## src/rtl/sand_frame_scheduler.sv

```systemverilog
// Frame-level scheduler for the falling-sand engine: paces updater passes, muxes the VRAM
// write port between brush and updater, then copies/clears the scratch RAM. Optional: SIM_PAUSE_EN.
module sand_frame_scheduler #(
  parameter int ACTIVE_COLUMNS = 640,
  parameter int ACTIVE_ROWS    = 480,
  parameter int ADDR_WIDTH     = $clog2(ACTIVE_COLUMNS*ACTIVE_ROWS),
  parameter int DATA_WIDTH     = 2,
  parameter int STEP_DIVIDER   = 2
) (
  input  logic                  clk_i,
  input  logic                  reset_ni,
  input  logic                  frame_tick_i,
  output logic                  sim_ready_o,
  input  logic                  sim_done_i,
  input  logic                  sim_vram_wr_en_i,
  input  logic [ADDR_WIDTH-1:0] sim_vram_wr_address_i,
  input  logic [DATA_WIDTH-1:0] sim_vram_wr_data_i,
  input  logic                  draw_req_i,
  input  logic [ADDR_WIDTH-1:0] draw_address_i,
  input  logic [DATA_WIDTH-1:0] draw_data_i,
  output logic                  draw_ack_o,
  output logic                  vram_wr_en_o,
  output logic [ADDR_WIDTH-1:0] vram_wr_address_o,
  output logic [DATA_WIDTH-1:0] vram_wr_data_o,
  output logic [ADDR_WIDTH-1:0] ram_rd_address_o,
  input  logic [DATA_WIDTH-1:0] ram_rd_data_i,
  output logic                  ram_wr_en_o,
  output logic [ADDR_WIDTH-1:0] ram_wr_address_o,
  output logic [DATA_WIDTH-1:0] ram_wr_data_o,
  output logic                  busy_o,
  output logic                  overrun_o,
`ifdef SIM_PAUSE_EN
  input  logic                  pause_i,
  input  logic                  step_i,
`endif
  output logic [1:0]            dbg_state_o
);

  localparam int N    = ACTIVE_COLUMNS * ACTIVE_ROWS;
  localparam int FC_W = $clog2(STEP_DIVIDER) + 1;
  // One extra bit so the read counter can hold N on the final write-only cycle.
  localparam int RC_W = ADDR_WIDTH + 1;
  localparam logic [RC_W-1:0] N_RC = RC_W'(N);
  localparam logic [FC_W-1:0] FC_LAST = FC_W'(STEP_DIVIDER - 1);

  typedef enum logic [1:0] {ST_IDLE, ST_SIM, ST_COPY} state_e;

  state_e          state_q, state_d;
  logic [FC_W-1:0] fc_q, fc_d;
  logic            pending_q, pending_d;
  logic            overrun_q, overrun_d;
  logic [RC_W-1:0] rc_q, rc_d;
  logic [RC_W-1:0] wr_idx;
  logic            step_due;
  logic            paused;
  logic            step_req;

  assign step_due    = frame_tick_i && (fc_q == FC_LAST);
  assign busy_o      = (state_q != ST_IDLE);
  assign overrun_o   = overrun_q;
  assign dbg_state_o = state_q;
  assign wr_idx      = rc_q - RC_W'(1);

`ifdef SIM_PAUSE_EN
  assign paused   = pause_i;
  assign step_req = pause_i && step_i;
`else
  assign paused   = 1'b0;
  assign step_req = 1'b0;
`endif

  always_comb begin
    fc_d = fc_q;
    if (frame_tick_i) begin
      fc_d = (fc_q == FC_LAST) ? '0 : fc_q + FC_W'(1);
    end
  end

  always_comb begin
    state_d           = state_q;
    pending_d         = pending_q;
    overrun_d         = overrun_q;
    rc_d              = rc_q;
    sim_ready_o       = 1'b0;
    draw_ack_o        = 1'b0;
    vram_wr_en_o      = 1'b0;
    vram_wr_address_o = '0;
    vram_wr_data_o    = '0;
    ram_rd_address_o  = '0;
    ram_wr_en_o       = 1'b0;
    ram_wr_address_o  = '0;
    ram_wr_data_o     = '0;

    case (state_q)
      ST_IDLE: begin
        if (draw_req_i) begin
          draw_ack_o = 1'b1;
          if (RC_W'(draw_address_i) < N_RC) begin
            vram_wr_en_o      = 1'b1;
            vram_wr_address_o = draw_address_i;
            vram_wr_data_o    = draw_data_i;
          end
        end else if (pending_q) begin
          sim_ready_o = 1'b1;
          pending_d   = 1'b0;
          state_d     = ST_SIM;
        end
      end
      ST_SIM: begin
        vram_wr_en_o      = sim_vram_wr_en_i;
        vram_wr_address_o = sim_vram_wr_address_i;
        vram_wr_data_o    = sim_vram_wr_data_i;
        if (sim_done_i) begin
          state_d = ST_COPY;
          rc_d    = '0;
        end
      end
      ST_COPY: begin
        if (rc_q < N_RC) begin
          ram_rd_address_o = rc_q[ADDR_WIDTH-1:0];
        end
        // Data for the address read last cycle arrives now: forward to VRAM, clear in RAM.
        if (rc_q != '0) begin
          vram_wr_en_o      = 1'b1;
          vram_wr_address_o = wr_idx[ADDR_WIDTH-1:0];
          vram_wr_data_o    = ram_rd_data_i;
          ram_wr_en_o       = 1'b1;
          ram_wr_address_o  = wr_idx[ADDR_WIDTH-1:0];
        end
        if (rc_q == N_RC) begin
          state_d = ST_IDLE;
          rc_d    = '0;
        end else begin
          rc_d = rc_q + RC_W'(1);
        end
      end
      default: state_d = ST_IDLE;
    endcase

    // Evaluated after the launch so a step falling due in the launch cycle is not lost.
    if (step_due && !paused) begin
      if (state_q == ST_IDLE) pending_d = 1'b1;
      else                    overrun_d = 1'b1;
    end
    if (step_req) pending_d = 1'b1;
  end

  always_ff @(posedge clk_i or negedge reset_ni) begin
    if (!reset_ni) begin
      state_q   <= ST_IDLE;
      fc_q      <= '0;
      pending_q <= 1'b0;
      overrun_q <= 1'b0;
      rc_q      <= '0;
    end else begin
      state_q   <= state_d;
      fc_q      <= fc_d;
      pending_q <= pending_d;
      overrun_q <= overrun_d;
      rc_q      <= rc_d;
    end
  end

endmodule

```

## config.mk

```make
export PLATFORM = asap7
export DESIGN_NAME = sand_frame_scheduler
export DESIGN_NICKNAME = d
export VERILOG_FILES = /design/src/rtl/sand_frame_scheduler.sv
export SDC_FILE = /design/constraint.sdc
export NUM_CORES = 1
export LEC_CHECK = 0
export BUFFER_PORTS_ARGS = -buffer_cell BUFx4_ASAP7_75t_R
export CAP_MARGIN = 10
export CORE_MARGIN = 0.5
export CORE_UTILIZATION = 47
export CORNER = BC
export DETAILED_ROUTE_END_ITERATION = 8
export GPL_TIMING_DRIVEN = 0
export PLACE_DENSITY = 0.82
export REMOVE_ABC_BUFFERS = 1
export SLEW_MARGIN = 10
export SYNTH_ARGS = -nofsm -noshare
export SYNTH_HDL_FRONTEND = slang
export SYNTH_SLANG_ARGS = --single-unit
```

## constraint.sdc

```tcl
# times in ps, capacitances in fF
create_clock -name clk_i -period 240 [get_ports clk_i]
set_input_delay 0 -clock clk_i [delete_from_list [all_inputs] [get_ports clk_i]]
set_output_delay 0 -clock clk_i [all_outputs]
set_load 2 [all_outputs]
```

## asap7_excerpts/config.mk

```make
# Some lines of asap7/config.mk
# A value set with ?= is a default, which the design's own settings replace.
export DONT_USE_CELLS          = *x1p*_ASAP7* *xp*_ASAP7*
export DONT_USE_CELLS          += SDF* ICG*
export IO_PLACER_H             ?= M4
export IO_PLACER_V             ?= M5
export MIN_ROUTING_LAYER       ?= M2
export MIN_CLK_ROUTING_LAYER   ?= M4
export MAX_ROUTING_LAYER       ?= M7
```

## asap7_excerpts/tech.lef

```lef
# Some lines of asap7/lef/asap7_tech_1x_201209.lef
LAYER M2
  TYPE ROUTING ;
  DIRECTION HORIZONTAL ;
  WIDTH 0.018 ;
  PITCH 0.045 0.036 ;
END M2
LAYER M3
  TYPE ROUTING ;
  DIRECTION VERTICAL ;
  PITCH 0.036 ;
  WIDTH 0.018 ;
END M3
LAYER M4
  TYPE ROUTING ;
  DIRECTION HORIZONTAL ;
  PITCH 0.048 ;
  WIDTH 0.024 ;
END M4
LAYER M5
  TYPE ROUTING ;
  DIRECTION VERTICAL ;
  PITCH 0.048 ;
  WIDTH 0.024 ;
END M5
LAYER M6
  TYPE ROUTING ;
  DIRECTION HORIZONTAL ;
  PITCH 0.064 ;
  WIDTH 0.032 ;
END M6
LAYER M7
  TYPE ROUTING ;
  DIRECTION VERTICAL ;
  PITCH 0.064 ;
  WIDTH 0.032 ;
  TYPE ROUTING ;
  DIRECTION VERTICAL ;
END M7
# Some lines of asap7/lef/asap7sc7p5t_28_R_1x_220121a.lef
SITE asap7sc7p5t
  CLASS CORE ;
  SIZE 0.054 BY 0.270 ;
END asap7sc7p5t
```

## asap7_excerpts/setRC.tcl

```tcl
# Some lines of asap7/setRC.tcl
# kohm/um and fF/um, for estimates until the routed wires are extracted.
set_layer_rc -layer M2 -resistance 4.62311E-02 -capacitance 1.84542E-01
set_layer_rc -layer M3 -resistance 3.63251E-02 -capacitance 1.53955E-01
set_layer_rc -layer M4 -resistance 2.03083E-02 -capacitance 1.89434E-01
set_layer_rc -layer M5 -resistance 1.93005E-02 -capacitance 1.71593E-01
set_layer_rc -layer M6 -resistance 1.18619E-02 -capacitance 1.76146E-01
set_layer_rc -layer M7 -resistance 1.25311E-02 -capacitance 1.47030E-01
set_wire_rc -signal -resistance 3.23151E-02 -capacitance 1.73323E-01
set_wire_rc -clock -resistance 5.13971E-02 -capacitance 1.44549E-01
```

## asap7_excerpts/cells.lib

```liberty
/* Parts of the Liberty data used for synthesis and timing (excerpt, values as in the source).
   Cells: for some kinds of gate, the type with the most instances after synthesis of the first run.
   It also covers part of the worst setup path after synthesis of the first run. Delay tables are
   given for some arcs of that path. The other tables are samples, cut to their first index points.
   All files have the units and conditions of the first. Other cells, attributes and tables are
   omitted. */
/* asap7/lib/NLDM/asap7sc7p5t_INVBUF_RVT_FF_nldm_220122.lib.gz */
library (asap7sc7p5t_INVBUF_RVT_FF_nldm_211120) {
  delay_model : table_lookup;
  capacitive_load_unit (1,ff);
  leakage_power_unit : "1pW";
  time_unit : "1ps";
  voltage_unit : "1V";
  nom_temperature : 0;
  nom_voltage : 0.77;
  operating_conditions (PVT_0P77V_0C) {
    process : 1;
    temperature : 0;
    voltage : 0.77;
  }
  cell (BUFx2_ASAP7_75t_R) {
    area : 0.0729;
    leakage_power () {
      value : 86.9786;
    }
    pin (Y) {
      direction : output;
      function : "A";
      max_capacitance : 92.16;
    }
    pin (A) {
      direction : input;
      capacitance : 0.577042;
    }
  }
}
/* asap7/lib/NLDM/asap7sc7p5t_SIMPLE_RVT_FF_nldm_211120.lib.gz */
library (asap7sc7p5t_SIMPLE_RVT_FF_nldm_250407) {
  lu_table_template (delay_template_7x7) {
    variable_1 : input_net_transition;
    variable_2 : total_output_net_capacitance;
  }
  cell (NOR2x1_ASAP7_75t_R) {
    area : 0.08748;
    cell_leakage_power : 45.8729;
    leakage_power () {
      value : 45.8729;
    }
    pin (Y) {
      direction : output;
      function : "(!A * !B)";
      max_capacitance : 46.08;
    }
    pin (A) {
      direction : input;
      capacitance : 1.08944;
    }
    pin (B) {
      direction : input;
      capacitance : 1.10419;
    }
  }
  cell (OR4x2_ASAP7_75t_R) {
    area : 0.11664;
    pin (Y) {
      direction : output;
      function : "(A) + (B) + (C) + (D)";
      max_capacitance : 92.16;
      timing () {
        related_pin : "D";
        timing_sense : positive_unate;
        timing_type : combinational;
        cell_fall (delay_template_7x7) {
          index_1 ("5, 10, 20, 40, 80, 160, 320");
          index_2 ("1.44, 2.88, 5.76, 11.52, 23.04, 46.08, 92.16");
          values ( \
            "31.6042, 34.883, 40.1276, 48.715, 63.5289, 91.0191, 144.699", \
            "32.4115, 35.6892, 40.9294, 49.5161, 64.3388, 91.8198, 145.517", \
            "33.878, 37.1541, 42.398, 50.9912, 65.8296, 93.2851, 147.001", \
            "36.5125, 39.7872, 45.0362, 53.6431, 68.4778, 95.9595, 149.639", \
            "40.348, 43.728, 49.1391, 57.9138, 72.9152, 100.441, 154.157", \
            "46.912, 50.4229, 55.989, 64.9699, 80.2001, 108.002, 161.838", \
            "59.0881, 62.8772, 68.7907, 78.2543, 93.878, 121.819, 175.719" \
          );
        }
      }
    }
    pin (A) {
      direction : input;
      capacitance : 0.656953;
    }
    pin (B) {
      direction : input;
      capacitance : 0.61397;
    }
    pin (C) {
      direction : input;
      capacitance : 0.611683;
    }
    pin (D) {
      direction : input;
      capacitance : 0.629715;
    }
  }
  cell (XOR2x2_ASAP7_75t_R) {
    area : 0.16038;
    pin (Y) {
      direction : output;
      function : "(A * !B) + (!A * B)";
      max_capacitance : 92.16;
      timing () {
        related_pin : "B";
        timing_sense : non_unate;
        timing_type : combinational;
        cell_rise (delay_template_7x7) {
          index_1 ("5, 10, 20, 40, 80, 160, 320");
          index_2 ("1.44, 2.88, 5.76, 11.52, 23.04, 46.08, 92.16");
          values ( \
            "23.7563, 26.3745, 30.8549, 38.8895, 54.2573, 84.6917, 145.422", \
            "25.3921, 28.0178, 32.4869, 40.5247, 55.8974, 86.3347, 147.082", \
            "28.3523, 30.9757, 35.4471, 43.4804, 58.8523, 89.293, 150.045", \
            "32.7811, 35.3928, 39.8584, 47.8967, 63.2699, 93.7107, 154.458", \
            "39.2371, 41.8523, 46.3264, 54.3679, 69.7531, 100.177, 160.907", \
            "48.7828, 51.403, 55.8866, 63.9474, 79.327, 109.777, 170.522", \
            "63.5591, 66.2051, 70.6985, 78.7952, 94.2042, 124.651, 185.44" \
          );
        }
      }
    }
    pin (A) {
      direction : input;
      capacitance : 0.995826;
    }
    pin (B) {
      direction : input;
      capacitance : 1.08174;
    }
  }
}
/* asap7/lib/NLDM/asap7sc7p5t_SEQ_RVT_FF_nldm_220123.lib */
library (asap7sc7p5t_SEQ_RVT_FF_nldm_220123) {
  power_lut_template (passive_power_template_7x1) {
    variable_1 : input_transition_time;
  }
  cell (DFFASRHQNx1_ASAP7_75t_R) {
    area : 0.37908;
    leakage_power () {
      value : 190.671;
    }
    pin (QN) {
      direction : output;
      function : "IQN";
      max_capacitance : 46.08;
    }
    pin (CLK) {
      direction : input;
      capacitance : 0.503152;
      internal_power () {
        when : "(!D * !RESETN * !SETN * !QN)";
        rise_power (passive_power_template_7x1) {
          index_1 ("5, 10");
          values ( \
            "0.3345, 0.32966" \
          );
        }
      }
    }
    pin (D) {
      direction : input;
      capacitance : 0.623429;
    }
    pin (RESETN) {
      direction : input;
      capacitance : 0.802909;
    }
    pin (SETN) {
      direction : input;
      capacitance : 1.16446;
    }
    ff (IQN,IQNN) {
      clear : "!SETN";
      clocked_on : "CLK";
      next_state : "!D";
      preset : "!RESETN";
    }
  }
}
```

**The excerpt's cells in the synthesized netlist of the first run**

Cells by type:

| cell type | number | total area (um^2) |
|---|---|---|
| DFFASRHQNx1 | 26 | 9.856 |
| NOR2x1 | 26 | 2.274 |
| BUFx2 | 24 | 1.750 |
| OR4x2 | 3 | 0.350 |
| XOR2x2 | 2 | 0.321 |
| other types (36) | 218 | 22.643 |
| total | 299 | 37.194 |

**Cell delays on the worst setup path before layout of the first run**

OpenSTA, ideal clock, no wires.

- Path type: register to register
- Launch clock arrival: 0.0 ps

Arc by arc:

| cell type | pins | edges | input slew (ps) | fanout | load (fF) | arc delay (ps) |
|---|---|---|---|---|---|---|
| DFFASRHQNx1 | CLK -> QN | rise -> fall | 0.0 | 2 | 1.78 | 40.4 |
| BUFx3 | A -> Y | fall -> fall | 20.9 | 10 | 8.25 | 23.5 |
| OR4x1 | A -> Y | fall -> fall | 17.0 | 3 | 1.85 | 28.8 |
| OR4x2 | D -> Y | fall -> fall | 15.7 | 5 | 3.50 | 37.6 |
| OR4x1 | D -> Y | fall -> fall | 17.6 | 1 | 1.08 | 28.8 |
| XOR2x2 | B -> Y | fall -> rise | 11.8 | 1 | 0.58 | 24.4 |
| AND2x2 | B -> Y | rise -> rise | 6.6 | 1 | 0.62 | 13.6 |

- Data arrival time: 197.2 ps
- Data required time: 225.4 ps
- Setup slack: 28.2 ps

==> results of run 1 <==
## per-layer routing
| layer | wire (microns) | vias up | track usage [%] |
|---|---|---|---|
| M1 | - | 1375 | - |
| M5 | 45 | 0 | 3.70 |
| M3 | 477 | 343 | 24.3 |
| M6 | 0 | 0 | 0 |
| M7 | 0 | - | 0 |
| M2 | 343 | 1954 | 28.7 |
| M4 | 149 | 75 | 3.73 |
## Yosys cell counts
| library cell | number |
|---|---|
| AND3x2_ASAP7_75t_R | 2 |
| XOR2x2_ASAP7_75t_R | 2 |
| OR3x4_ASAP7_75t_R | 1 |
| AND3x4_ASAP7_75t_R | 1 |
| TIEHIx1_ASAP7_75t_R | 1 |
| OR5x1_ASAP7_75t_R | 5 |
| BUFx6f_ASAP7_75t_R | 2 |
| NOR3x1_ASAP7_75t_R | 1 |
| AND3x1_ASAP7_75t_R | 12 |
| OR3x2_ASAP7_75t_R | 1 |
| AND4x1_ASAP7_75t_R | 8 |
| INVx1_ASAP7_75t_R | 17 |
| AOI211x1_ASAP7_75t_R | 2 |
| AO21x2_ASAP7_75t_R | 1 |
| NOR2x1_ASAP7_75t_R | 26 |
| OR4x2_ASAP7_75t_R | 3 |
| XNOR2x2_ASAP7_75t_R | 8 |
| AO222x2_ASAP7_75t_R | 2 |
| AO221x2_ASAP7_75t_R | 2 |
| AO21x1_ASAP7_75t_R | 17 |
| OR2x4_ASAP7_75t_R | 1 |
| TIELOx1_ASAP7_75t_R | 1 |
| BUFx2_ASAP7_75t_R | 24 |
| DFFASRHQNx1_ASAP7_75t_R | 26 |
| OAI21x1_ASAP7_75t_R | 9 |
| OR3x1_ASAP7_75t_R | 12 |
| AO221x1_ASAP7_75t_R | 16 |
| OA21x2_ASAP7_75t_R | 21 |
| AND5x2_ASAP7_75t_R | 1 |
| BUFx3_ASAP7_75t_R | 8 |
| BUFx4f_ASAP7_75t_R | 3 |
| OR2x2_ASAP7_75t_R | 6 |
| NAND3x1_ASAP7_75t_R | 2 |
| OA211x2_ASAP7_75t_R | 2 |
| AO32x1_ASAP7_75t_R | 2 |
| AOI21x1_ASAP7_75t_R | 12 |
| NAND2x1_ASAP7_75t_R | 11 |
| OAI22x1_ASAP7_75t_R | 1 |
| AND5x1_ASAP7_75t_R | 1 |
| OR4x1_ASAP7_75t_R | 9 |
| AND2x2_ASAP7_75t_R | 17 |
## flip-flops by register name (all words and copies together) (netlist names)
register	flops
overrun_o	1
rc_q	20
dbg_state_o	2
fc_q	2
pending_q	1
## what timing repair did
item	in CTS	in global routing
endpoints found under the setup margin	60	22
pin swaps	6	13
gates cloned	4	1
hold buffers	10	0
gates resized for setup	11	22
setup buffers	34	5
hold endpoints to repair	31	0
## layout by cell type (no fill, tap or decap), types with 13 or more instances in the layout
| cell | n |
|---|---|
| AND2x2_ASAP7_75t_R | 15 |
| DFFASRHQNx1_ASAP7_75t_R | 26 |
| BUFx4_ASAP7_75t_R | 96 |
| AOI21x1_ASAP7_75t_R | 14 |
| BUFx2_ASAP7_75t_R | 13 |
| BUFx4f_ASAP7_75t_R | 18 |
| NOR2x1_ASAP7_75t_R | 26 |
| AO221x1_ASAP7_75t_R | 16 |
| AO21x1_ASAP7_75t_R | 16 |
| BUFx3_ASAP7_75t_R | 35 |
| INVx1_ASAP7_75t_R | 17 |
| TIEHIx1_ASAP7_75t_R | 26 |
| OA21x2_ASAP7_75t_R | 21 |
## through the flow
stage / utilization, % / std cells / power (mW) / instance area, sq um
6_report: 72.3 / 525 / 1.44 / 55.0
5_1_grt: 72.3 / 525 / 1.49 / 55.0
4_1_cts: 70.9 / 519 / 1.39 / 53.9
3_5_place_dp: 64.4 / 468 / 1.17 / 48.9
3_3_place_gp: 64.4 / 468 / 1.16 / 48.9
2_1_floorplan: - / 288 / 0.852 / 35.2
## worst max-delay path, stage by stage (launching register included)
cell and delay (ps):
DFFASRHQNx1_ASAP7_75t_R 52, AND5x2_ASAP7_75t_R 34, AND4x2_ASAP7_75t_R 33, AOI21x1_ASAP7_75t_R 12
BUFx6f_ASAP7_75t_R 18, AND3x2_ASAP7_75t_R 13, AO221x1_ASAP7_75t_R 21, BUFx4_ASAP7_75t_R 19
## how the worst max path moves through the flow
stage	endpoint	slack, ps	from
6_report	vram_wr_address_o[13]	-3	rc_q[14]
5_1_grt	vram_wr_address_o[13]	-6	rc_q[10]
4_1_cts	vram_wr_address_o[1]	0.1	rc_q[11]
3_5_place_dp	vram_wr_address_o[3]	-32	dbg_state_o[1]
3_3_place_gp	vram_wr_address_o[1]	-31	dbg_state_o[1]
2_1_floorplan	vram_wr_address_o[11]	0.3	dbg_state_o[1]
## power groups by stage
stage,Sequential (mW),Combinational (mW),Clock [mW]
6_report,0.187,1.19,0.0646
5_1_grt,0.190,1.23,0.0695
4_1_cts,0.186,1.14,0.0650
3_5_place_dp,0.244,0.926,0
3_3_place_gp,0.242,0.920,0
2_1_floorplan,0.235,0.617,0
## layout make-up
class                           count  share of cell area, %
Multi-Input combinational cell    221                   44.3
Timing Repair Buffer              166                   30.4
Sequential cell                    26                   17.9
Tap cell                           64                   3.39
Tie cell                           28                   2.23
Inverter                           17                   1.35
Clock buffer                        3                  0.398
## logic make-up after synthesis
group,count (synthesis)
AOI/OAI and AO/OA,87
xor gates and xnor gates,10
buffers and inverters,54
DFF,26
other,2
and+or+nand+nor,120
==> impl_summary.txt, run 1 <==
----------------------------------------------------
[Clock network]
  Clock tree from TritonCTS ... built
  Worst skew pair latency ... roughly 38 ps
  TritonCTS buffer count ... 3
  Cell at the root of the clock tree ... BUFx2_ASAP7_75t_R
  Buffer levels on the longest clock path ... 2
  Sink Count ... 26
  Clock transition time at the flip-flop clock pins of the worst setup and hold paths ... 29 ps
  Number of H-tree levels ... 1

[Pwr]
  Share of power burned in registers ... 13.0%
  Areal power density over the cells ... between 20000 and 30000 nW/um^2
  Worst IR Drop VDD ... ~0.0063 V
  Clock network power share ... under 10%
  Switching Power ... approximately 0.64 mW
  Internal power ... 0.806 mW
  P_leak ... between 30 and 40 nW
  Fraction of power consumed by combinational cells ... 82.5%
  Share of total power consumed by net switching ... approximately 44%

[Routing]
  First-iteration detailed-routing DRC count ... 136
  Length of the first detailed-routing pass in iterations ... 4
  WL/cell ... approximately 1.9 microns
  Via Count ... roughly 3.7k
  DRT Wirelength ... a little over 1000 microns
  Via density per instance ... between 7 and 8
  DRC ... 0
  Antenna viol nets, final ... 0

[Cells and area]
  Total area of multi-input combinational cells ... about 24 sq um
  Filler cell count in the final layout ... 387
  Seq. cell area ... 9.86 sq um
  Antenna Cells ... 0
  Share of layout cells above drive strength 1 ... a little over half
  Net total in the final layout ... between 500 and 600
  Layout-stage area growth over the synthesis result ... 47.9%

[Place]
  Post-place setup slack ... -32.1 ps
  Last weighted congestion value of the routability-driven placer ... around 0.53
  HPWL after detailed placement ... approximately 680 microns
  Port Buf Inserts ... 116

[Timing]
  Setup repair after global routing missed its margin ... yes
  TNS Setup ... -4.17 ps
  Normalized max-slew margin ... approximately 73%
  Number of hold-slack violations in the final timing report ... 0
  Final worst setup slack ... -2.54 ps
  Clock tree skew after final layout ... slightly above 4 ps
  Slew at the pin with the worst max-slew slack ... 87.3 ps
  Max Transition Viols Final ... 0
  Final period util ... 101%
  Final number of setup-violating endpoints ... 5
  Crit path time final ... between 200 and 250 ps
  WHS ... a little under 5 ps
  Highest achievable clock rate ... 4120 MHz

[Die]
  Total I/O pin count ... 119
  Row count ... 32
  Height of the die ... slightly below 10 microns
  Initial core utilization ... approximately half
  Area of the core ... ~76 sq um
  Area of the die ... approximately 98 sq um
  Horiz. Die Dim ... ~9.9 microns

[Synth]
  Avg Synthesized Cell Area ... between 0.1 and 0.15 sq um
  Post-synthesis cell area ... ~37 sq um
  Count of different cell masters after synthesis ... 41
  Main area contributors after synthesis ... DFFASRHQNx1_ASAP7_75t_R, AO221x1_ASAP7_75t_R, NOR2x1_ASAP7_75t_R, OA21x2_ASAP7_75t_R, BUFx2_ASAP7_75t_R
  Dominant combinational cell family by area after synthesis ... simple AND/OR/NAND/NOR gates
  Yosys Warn Count ... 1
  Share of the synthesized area in compound gates (AO/OA/AOI/OAI) ... 27.3%
  Post-Synthesis Cells ... about 300
  Register bit total from synthesis ... 26
  Fraction of the yosys area taken by sequential cells ... between 20% and 30%
  Share of the synthesized area in the top cell type ... approximately a quarter
  XOR/XNOR Fraction of Synth Area ... about 4.3%
  Top cell type by total area after synthesis ... DFFASRHQNx1_ASAP7_75t_R
  Adder-cell share of the synthesized area ... 0%
  Simple-gate share of the synthesized area ... between 30% and 40%

[Hold path]
  Hold Path End ... overrun_o
  Worst hold start ... frame_tick_i
  Worst min path class ... input port to flip-flop
  Number of cells on the worst hold path ... 4

[Status]
  Violated checks ... setup timing
  Outcome ... finished, violations left

[Worst setup path]
  Required time of the critical path ... about 240 ps
  Maximum fanout encountered on the critical timing path ... 5
  Critical path capture point type ... output pin
  Endpoint of the most critical register-to-register path ... rc_q[19]
  Arrival @ worst endpoint ... approximately 240 ps
  Worst Setup Path Type ... flip-flop to output pin
  Worst reg2reg path startpoint ... rc_q[10]
  Depth of the worst register-to-register path ... 7
  Worst setup slack for register-to-register paths ... about 2.4 ps
  Startpoint class of the critical path ... flip-flop

[Global routing]
  Global router's overall resource usage ... approximately an eighth
  First-pass GRT wire length ... about 1600 microns
  Vias in the first global route ... 3384
  Remaining global-route overflow ... 0
  Largest net degree at the start of global routing ... 27

[Job]
  Max-cap violation count ... 0

----------------------------------------------------
(Power assumes the default switching activity.)
==> run 2: changes to the inputs <==
--- a/config.mk
+++ b/config.mk
@@ -13,7 +13,6 @@
 export DETAILED_ROUTE_END_ITERATION = 8
 export GPL_TIMING_DRIVEN = 0
 export PLACE_DENSITY = 0.82
-export REMOVE_ABC_BUFFERS = 1
 export SLEW_MARGIN = 10
 export SYNTH_ARGS = -nofsm -noshare
 export SYNTH_HDL_FRONTEND = slang
==> run 2 against run 1 <==
Compared with the run above: the flow still finishes with violations (setup timing); final cell count grew 3.4%; global-route usage fell by 0.080 points; critical path depth is 1 higher; design area grew 4.1%; register-to-register slack hardly changed; wire length is 1.5% lower; highest routed layer unchanged; via count shrank 2.5%; hold slack got worse by 1.9 ps; utilization grew 3.0 points; sequential power is 5% lower; clock skew shrank 0.19 ps; total power up 3.7%.
==> impl_summary.txt, run 2 (synthesized netlist as in run 1, its figures left out) <==
----------------------------------------------------
[Worst setup path]
  Slowest stage cell, crit path ... DFFASRHQNx1_ASAP7_75t_R
  Critical path capture point type ... output pin
  Startpoint class of the critical path ... flip-flop
  Worst reg2reg path startpoint ... rc_q[0]
  Family of cells with the greatest summed delay on the critical path ... simple AND/OR/NAND/NOR gates
  Arrival @ worst endpoint ... 250 ps (+8 ps)
  Crit. Startpoint ... rc_q[0]
  Required time of the critical path ... 240 ps (about the same)
  Crit path top cell by count ... BUFx6f_ASAP7_75t_R
  Critical path, cell by cell ... BUFx6f > AND5x2 > AND4x1 > BUFx6f > AND3x1 > XNOR2x2 > AND2x4 > BUFx6f
  Maximum fanout encountered on the critical timing path ... 5 (unchanged)
  Worst Setup Path Type ... flip-flop to output pin
  Buffering stage count on the worst path with inverters included ... 3 (+1)
  CP max stage delay ... 46 ps (-6 ps)

[Routing]
  WL/cell ... 1.84 microns (-4.7%)
  Length of the first detailed-routing pass in iterations ... 4 (unchanged)
  DRT Wirelength ... 1000 microns (-1.5%)
  DRC ... 0 (unchanged)
  Antenna viol nets, final ... 0 (unchanged)
  First-iteration detailed-routing DRC count ... 101 (-26%)
  Via Count ... 3654 (-2.5%)
  Via density per instance ... 6.73 (-5.7%)

[Clock network]
  TritonCTS buffer count ... 3 (unchanged)
  Cell at the root of the clock tree ... BUFx2_ASAP7_75t_R
  Worst skew pair latency ... 37 ps (about the same)
  Clock tree from TritonCTS ... built
  Number of H-tree levels ... 1 (unchanged)
  Clock transition time at the flip-flop clock pins of the worst setup and hold paths ... 32 ps (+3 ps)
  Buffer levels on the longest clock path ... 2 (unchanged)
  Sink Count ... 26 (unchanged)

[Timing]
  Setup repair after global routing missed its margin ... yes
  Clock tree skew after final layout ... 3.93 ps (-0.189 ps)
  Slew at the pin with the worst max-slew slack ... 83.8 ps (-3.52 ps)
  TNS Setup ... -84.9 ps (-80.7 ps)
  Normalized max-slew margin ... 73.8% (+1.1 points)
  Highest achievable clock rate ... 4000 MHz (-3.0%)
  Max Transition Viols Final ... 0 (unchanged)
  Final number of setup-violating endpoints ... 19 (+14)
  Number of hold-slack violations in the final timing report ... 0 (unchanged)
  Final worst setup slack ... -10.1 ps (-7.59 ps)
  Final period util ... 104% (+3.2 points)
  Crit path time final ... 250 ps (+7.59 ps)

[Global routing]
  Global router's overall resource usage ... 12.3% (-0.080 points)
  Remaining global-route overflow ... 0 (unchanged)
  Largest net degree at the start of global routing ... 27 (unchanged)
  First-pass GRT wire length ... 1580 microns (-0.63%)
  Vias in the first global route ... 3326 (-1.7%)

[Place]
  HPWL after detailed placement ... 762 microns (+12%)
  Last weighted congestion value of the routability-driven placer ... 0.534 (+0.87%)
  Cell count after placement ... 505 (+7.9%)
  Port Buf Inserts ... 116 (unchanged)

[Die]
  Initial core utilization ... 48.9% (unchanged)
  Horiz. Die Dim ... 9.90 microns (unchanged)
  Total I/O pin count ... 119 (unchanged)
  Row count ... 32 (unchanged)
  Area of the core ... 76.0 sq um (unchanged)
  Area of the die ... 97.9 sq um (unchanged)
  Height of the die ... 9.90 microns (unchanged)

[Cells and area]
  Number of flip-flops in the largest register ... 20 (unchanged)
  Antenna Cells ... 0 (unchanged)
  Net total in the final layout ... 530 (+3.3%)
  Top reg by flops ... rc_q
  Final core utilization ... 75.3% (+3.0 points)
  Leading cell type in the layout, fill and taps excluded ... BUFx4_ASAP7_75t_R
  Layout-stage area growth over the synthesis result ... 54.0%
  Commonest cells after routing, fill and taps aside ... BUFx4_ASAP7_75t_R, BUFx3_ASAP7_75t_R, BUFx2_ASAP7_75t_R
  Share of layout cells above drive strength 1 ... 55.3% (+1.5 points)
  Cell Count, Final, Fillers Out ... 543 (+3.4%)

[Pwr]
  Worst IR Drop VDD ... 0.00686 V (+8.6%)
  P_leak ... 39.8 nW (+10%)
  Overall power after layout ... 1.50 mW (+3.7%)
  Areal power density over the cells ... 26100 nW/um^2 (-0.40%)

[Hold path]
  Worst min path class ... input port to flip-flop
  Worst hold start ... frame_tick_i

[Status]
  Violated checks ... setup timing
  Outcome ... finished, violations left

[Job]
  Max-cap violation count ... 0 (unchanged)

----------------------------------------------------
## run 2: changes by cell type in the layout (fill, tap and decap cells not counted), moves of 2 or more
cell,before,now
BUFx3_ASAP7_75t_R,35,31
BUFx6f_ASAP7_75t_R,7,20
AND4x1_ASAP7_75t_R,5,7
AND2x2_ASAP7_75t_R,15,10
AND4x2_ASAP7_75t_R,4,1
AOI21x1_ASAP7_75t_R,14,12
BUFx2_ASAP7_75t_R,13,27
AND2x4_ASAP7_75t_R,2,7
## run 2: per-stage QoR
stage / worst slack [ps] / hold WS [ps] / instance area [sq um]
2_1_floorplan: 28.2 / -16.9 / 38.3
3_5_place_dp: 18.1 / 8.94 / 52.0
4_1_cts: -9.52 / 3.13 / 56.6
6_report: -10.1 / 2.89 / 57.3
3_3_place_gp: 19.5 / 8.76 / 52.0
5_1_grt: -15.3 / 2.31 / 57.3
## run 2: worst register-to-register path, stage delays in order, from the launching register on
cell	delay, ps
DFFASRHQNx1_ASAP7_75t_R	47
BUFx6f_ASAP7_75t_R	16
BUFx3_ASAP7_75t_R	17
OR3x2_ASAP7_75t_R	32
OR4x2_ASAP7_75t_R	43
OR4x1_ASAP7_75t_R	38
OA211x2_ASAP7_75t_R	26
AO21x2_ASAP7_75t_R	18
## run 2: cell type report
cell class / instances / area (sq um)
Buffer: 36 / 3.79
Clock buffer: 4 / 0.394
Fill cell: 396 / 18.8
Inverter: 17 / 0.744
Multi-Input combinational cell: 217 / 24.1
Sequential cell: 26 / 9.86
Tap cell: 64 / 1.87
Tie cell: 28 / 1.22
Timing Repair Buffer: 151 / 15.3
## run 2: path summary, 6_finish.rpt
kind                                   endpoint  slack (ps)  cells after the start
max                        ram_wr_address_o[17]         -10                      8
max reg2reg                            rc_q[19]           2                      7
min in group asynchronous              rc_q[17]           8                      4
min reg2reg                           overrun_o          47                      2
max in group asynchronous               rc_q[8]         209                      4
min                                   overrun_o           3                      4
## run 2: layer usage
layer / GRT usage [%] / wire length (microns) / vias up
M4: 2.98 / 138 / 57
M7: 0 / 0 / -
M3: 24.6 / 468 / 303
M5: 2.58 / 33 / 0
M2: 29.7 / 361 / 1891
M6: 0 / 0 / 0
M1: - / - / 1403
## run 2: power breakdown
group          internal, mW  switching, mW
clock network        0.0360         0.0474
logic                 0.668          0.565
registers             0.162         0.0163
## run 2: timing repair
item / CTS / global route
pin swaps: 14 / 6
gates resized for setup: 48 / 16
setup buffers: 20 / 3
hold buffers: 10 / 0
endpoints found under the setup margin: 42 / 38
hold endpoints to repair: 31 / 0
cloned: 2 / 0
==> run 3: changes to the inputs <==
--- a/config.mk
+++ b/config.mk
@@ -5,14 +5,14 @@
 export SDC_FILE = /design/constraint.sdc
 export NUM_CORES = 1
 export LEC_CHECK = 0
-export BUFFER_PORTS_ARGS = -buffer_cell BUFx4_ASAP7_75t_R
+export BUFFER_PORTS_ARGS = -buffer_cell BUFx2_ASAP7_75t_R
 export CAP_MARGIN = 10
 export CORE_MARGIN = 0.5
 export CORE_UTILIZATION = 47
 export CORNER = BC
 export DETAILED_ROUTE_END_ITERATION = 8
 export GPL_TIMING_DRIVEN = 0
-export PLACE_DENSITY = 0.82
+export PLACE_DENSITY = 0.76
 export SLEW_MARGIN = 10
 export SYNTH_ARGS = -nofsm -noshare
 export SYNTH_HDL_FRONTEND = slang
==> run 3 against run 2 <==
Compared with the run above: the flow still finishes with violations (setup timing); total power down 11%; critical endpoint unchanged; design area down 8.2%; first-iteration DRC count increased by 29%; flip-flop and latch count did not move; via count down 1.1%.
==> impl_summary.txt, run 3 (synthesized netlist as in run 1, its figures left out) <==
----------------------------------------------------
[Timing]
  Final period util ... 102% (-2.4 points)
  Number of hold-slack violations in the final timing report ... 0 (unchanged)
  TNS Setup ... -9.37 ps (+75.5 ps)
  Setup repair after global routing missed its margin ... yes
  Normalized max-slew margin ... 74.0% (+0.20 points)
  Highest achievable clock rate ... 4090 MHz (+2.4%)
  Slew at the pin with the worst max-slew slack ... 83.1 ps (-0.640 ps)
  Crit path time final ... 244 ps (-5.77 ps)
  Final number of setup-violating endpoints ... 4 (-15)
  Final worst setup slack ... -4.37 ps (+5.77 ps)
  Max Transition Viols Final ... 0 (unchanged)
  Clock tree skew after final layout ... 3.43 ps (-0.498 ps)
  WHS ... 1.88 ps (-1.01 ps)

[Hold path]
  Worst min path class ... input port to flip-flop

[Die]
  Area of the die ... 97.9 sq um (unchanged)
  Horiz. Die Dim ... 9.90 microns (unchanged)
  Initial core utilization ... 48.9% (unchanged)
  Total I/O pin count ... 119 (unchanged)
  Height of the die ... 9.90 microns (unchanged)
  Area of the core ... 76.0 sq um (unchanged)
  Row count ... 32 (unchanged)

[Cells and area]
  Number of flip-flops in the largest register ... 20 (unchanged)
  Top reg by flops ... rc_q
  Commonest cells after routing, fill and taps aside ... BUFx2_ASAP7_75t_R, BUFx3_ASAP7_75t_R, NOR2x1_ASAP7_75t_R, DFFASRHQNx1_ASAP7_75t_R, TIEHIx1_ASAP7_75t_R
  Net total in the final layout ... 525 (-0.94%)
  Share of layout cells above drive strength 1 ... 54.8% (-0.57 points)
  Final design area excluding fillers ... 52.6 sq um (-8.2%)
  Layout-stage area growth over the synthesis result ... 41.4%
  Filler cell count in the final layout ... 464 (+17%)
  Leading cell type in the layout, fill and taps excluded ... BUFx2_ASAP7_75t_R
  Antenna Cells ... 0 (unchanged)

[Routing]
  WL/cell ... 1.79 microns (-3.0%)
  Antenna viol nets, final ... 0 (unchanged)
  Via Count ... 3612 (-1.1%)
  First-iteration detailed-routing DRC count ... 130 (+29%)
  DRC ... 0 (unchanged)
  DRT Wirelength ... 960 microns (-4.1%)
  Length of the first detailed-routing pass in iterations ... 4 (unchanged)
  Via density per instance ... 6.73 (about the same)

[Worst setup path]
  Slowest stage cell, crit path ... DFFASRHQNx1_ASAP7_75t_R
  Required time of the critical path ... 240 ps (about the same)
  Maximum fanout encountered on the critical timing path ... 8 (+3)
  Startpoint class of the critical path ... flip-flop
  CP max stage delay ... 46 ps (about the same)
  Critical path, cell by cell ... BUFx6f > AND4x2 > AND4x1 > BUFx6f > AND3x1 > XNOR2x2 > AND2x2 > BUFx3
  Worst Setup Path Type ... flip-flop to output pin
  Crit path top cell by count ... BUFx6f_ASAP7_75t_R
  Arrival @ worst endpoint ... 244 ps (-6 ps)
  Critical path capture point type ... output pin

[Clock network]
  Cell at the root of the clock tree ... BUFx2_ASAP7_75t_R
  Clock transition time at the flip-flop clock pins of the worst setup and hold paths ... 30 ps (-2 ps)
  TritonCTS buffer count ... 3 (unchanged)
  Number of H-tree levels ... 1 (unchanged)
  Sink Count ... 26 (unchanged)
  Buffer levels on the longest clock path ... 2 (unchanged)
  Worst skew pair latency ... 37 ps (about the same)
  Clock tree from TritonCTS ... built

[Pwr]
  Switching Power ... 0.605 mW (-3.9%)
  Clock network power share ... 4.7% (-0.9 points)
  Areal power density over the cells ... 25300 nW/um^2 (-2.9%)
  Share of power burned in registers ... 13.6% (+1.7 points)
  P_leak ... 33.9 nW (-15%)
  Internal power ... 0.728 mW (-16%)
  Worst IR Drop VDD ... 0.00626 V (-8.7%)
  Share of total power consumed by net switching ... 45.4% (+3.3 points)
  Fraction of power consumed by combinational cells ... 81.7% (-0.8 points)

[Status]
  Violated checks ... setup timing
  Outcome ... finished, violations left

[Global routing]
  M3 routing resource usage after global routing ... 22.9% (-1.7 points)
  Global router's overall resource usage ... 11.8% (-0.54 points)
  M2 layer usage reported by global route ... 28.3% (-1.5 points)
  Most utilized layer in the global route result ... M2
  Vias in the first global route ... 3303 (-0.69%)
  Largest net degree at the start of global routing ... 27 (unchanged)
  Remaining global-route overflow ... 0 (unchanged)
  First-pass GRT wire length ... 1520 microns (-4.0%)
  M4 track demand over resource in global routing ... 3.03% (+0.041 points)

[Place]
  HPWL after detailed placement ... 715 microns (-6.1%)
  Last weighted congestion value of the routability-driven placer ... 0.540 (+1.2%)
  Placement Cell Area ... 48.7 sq um (-6.5%)
  Port Buf Inserts ... 116 (unchanged)

[Job]
  Max-cap violation count ... 0 (unchanged)

----------------------------------------------------
run 3: final timing paths:
kind                                  from                    to  slack [ps]  cells after the start
worst min-delay path            draw_req_i             pending_q           2                      4
min in group asynchronous         reset_ni               fc_q[1]           4                      4
worst max register to register     rc_q[0]              rc_q[19]           3                      7
worst max-delay path               rc_q[7]  ram_wr_address_o[17]          -4                      8
max in group asynchronous         reset_ni               rc_q[0]         215                      4
worst min register to register   overrun_o             overrun_o          47                      2
run 3: what timing repair did:
action / in CTS / in global routing
setup buffers: 17 / 8
hold buffers: 11 / 0
resized for setup: 36 / 15
cloned: 1 / 0
pin swaps: 7 / 8
endpoints found under the setup margin: 35 / 37
endpoints found under the hold margin: 31 / 0
run 3: final cells by class:
cell class / instances / area [sq um] / share of cell area [%]
Clock buffer: 3 / 0.219 / 0.416
Inverter: 17 / 0.744 / 1.41
Sequential cell: 26 / 9.86 / 18.7
Multi-Input combinational cell: 217 / 24.1 / 45.8
Tie cell: 28 / 1.22 / 2.33
Tap cell: 64 / 1.87 / 3.55
Timing Repair Buffer: 153 / 11.8 / 22.4
Buffer: 29 / 2.80 / 5.32
run 3: critical path: cells and delay by family (launching register included):
kind | cells | cell delay (ps)
flops | 1 | 46
xor+xnor | 1 | 25
buf+inv | 3 | 44
simple gates | 4 | 92
run 3: metal layers:
layer	vias up	routed length [microns]
M1	1392	-
M2	1877	352
M3	287	440
M4	56	126
M5	0	41
M6	0	0
M7	-	0
run 3: per-stage QoR:
stage	worst slack [ps]	instances	util (%)	power [mW]
4_1_cts	-8.14	536	68.8	1.32
6_report	-4.37	537	69.1	1.33
5_1_grt	-8.40	537	69.1	1.38
3_3_place_gp	22.0	505	64.0	1.16
3_5_place_dp	21.3	505	64.0	1.16
2_1_floorplan	28.2	325	-	0.943
run 3: power by group through the flow:
| stage | registers (mW) | clock network [mW] | logic, mW |
|---|---|---|---|
| finish | 0.181 | 0.0630 | 1.09 |
| global route | 0.183 | 0.0676 | 1.13 |
| CTS | 0.178 | 0.0644 | 1.07 |
| detailed placement | 0.181 | 0 | 0.983 |
| global placement | 0.180 | 0 | 0.979 |
| floorplan | 0.180 | 0 | 0.763 |
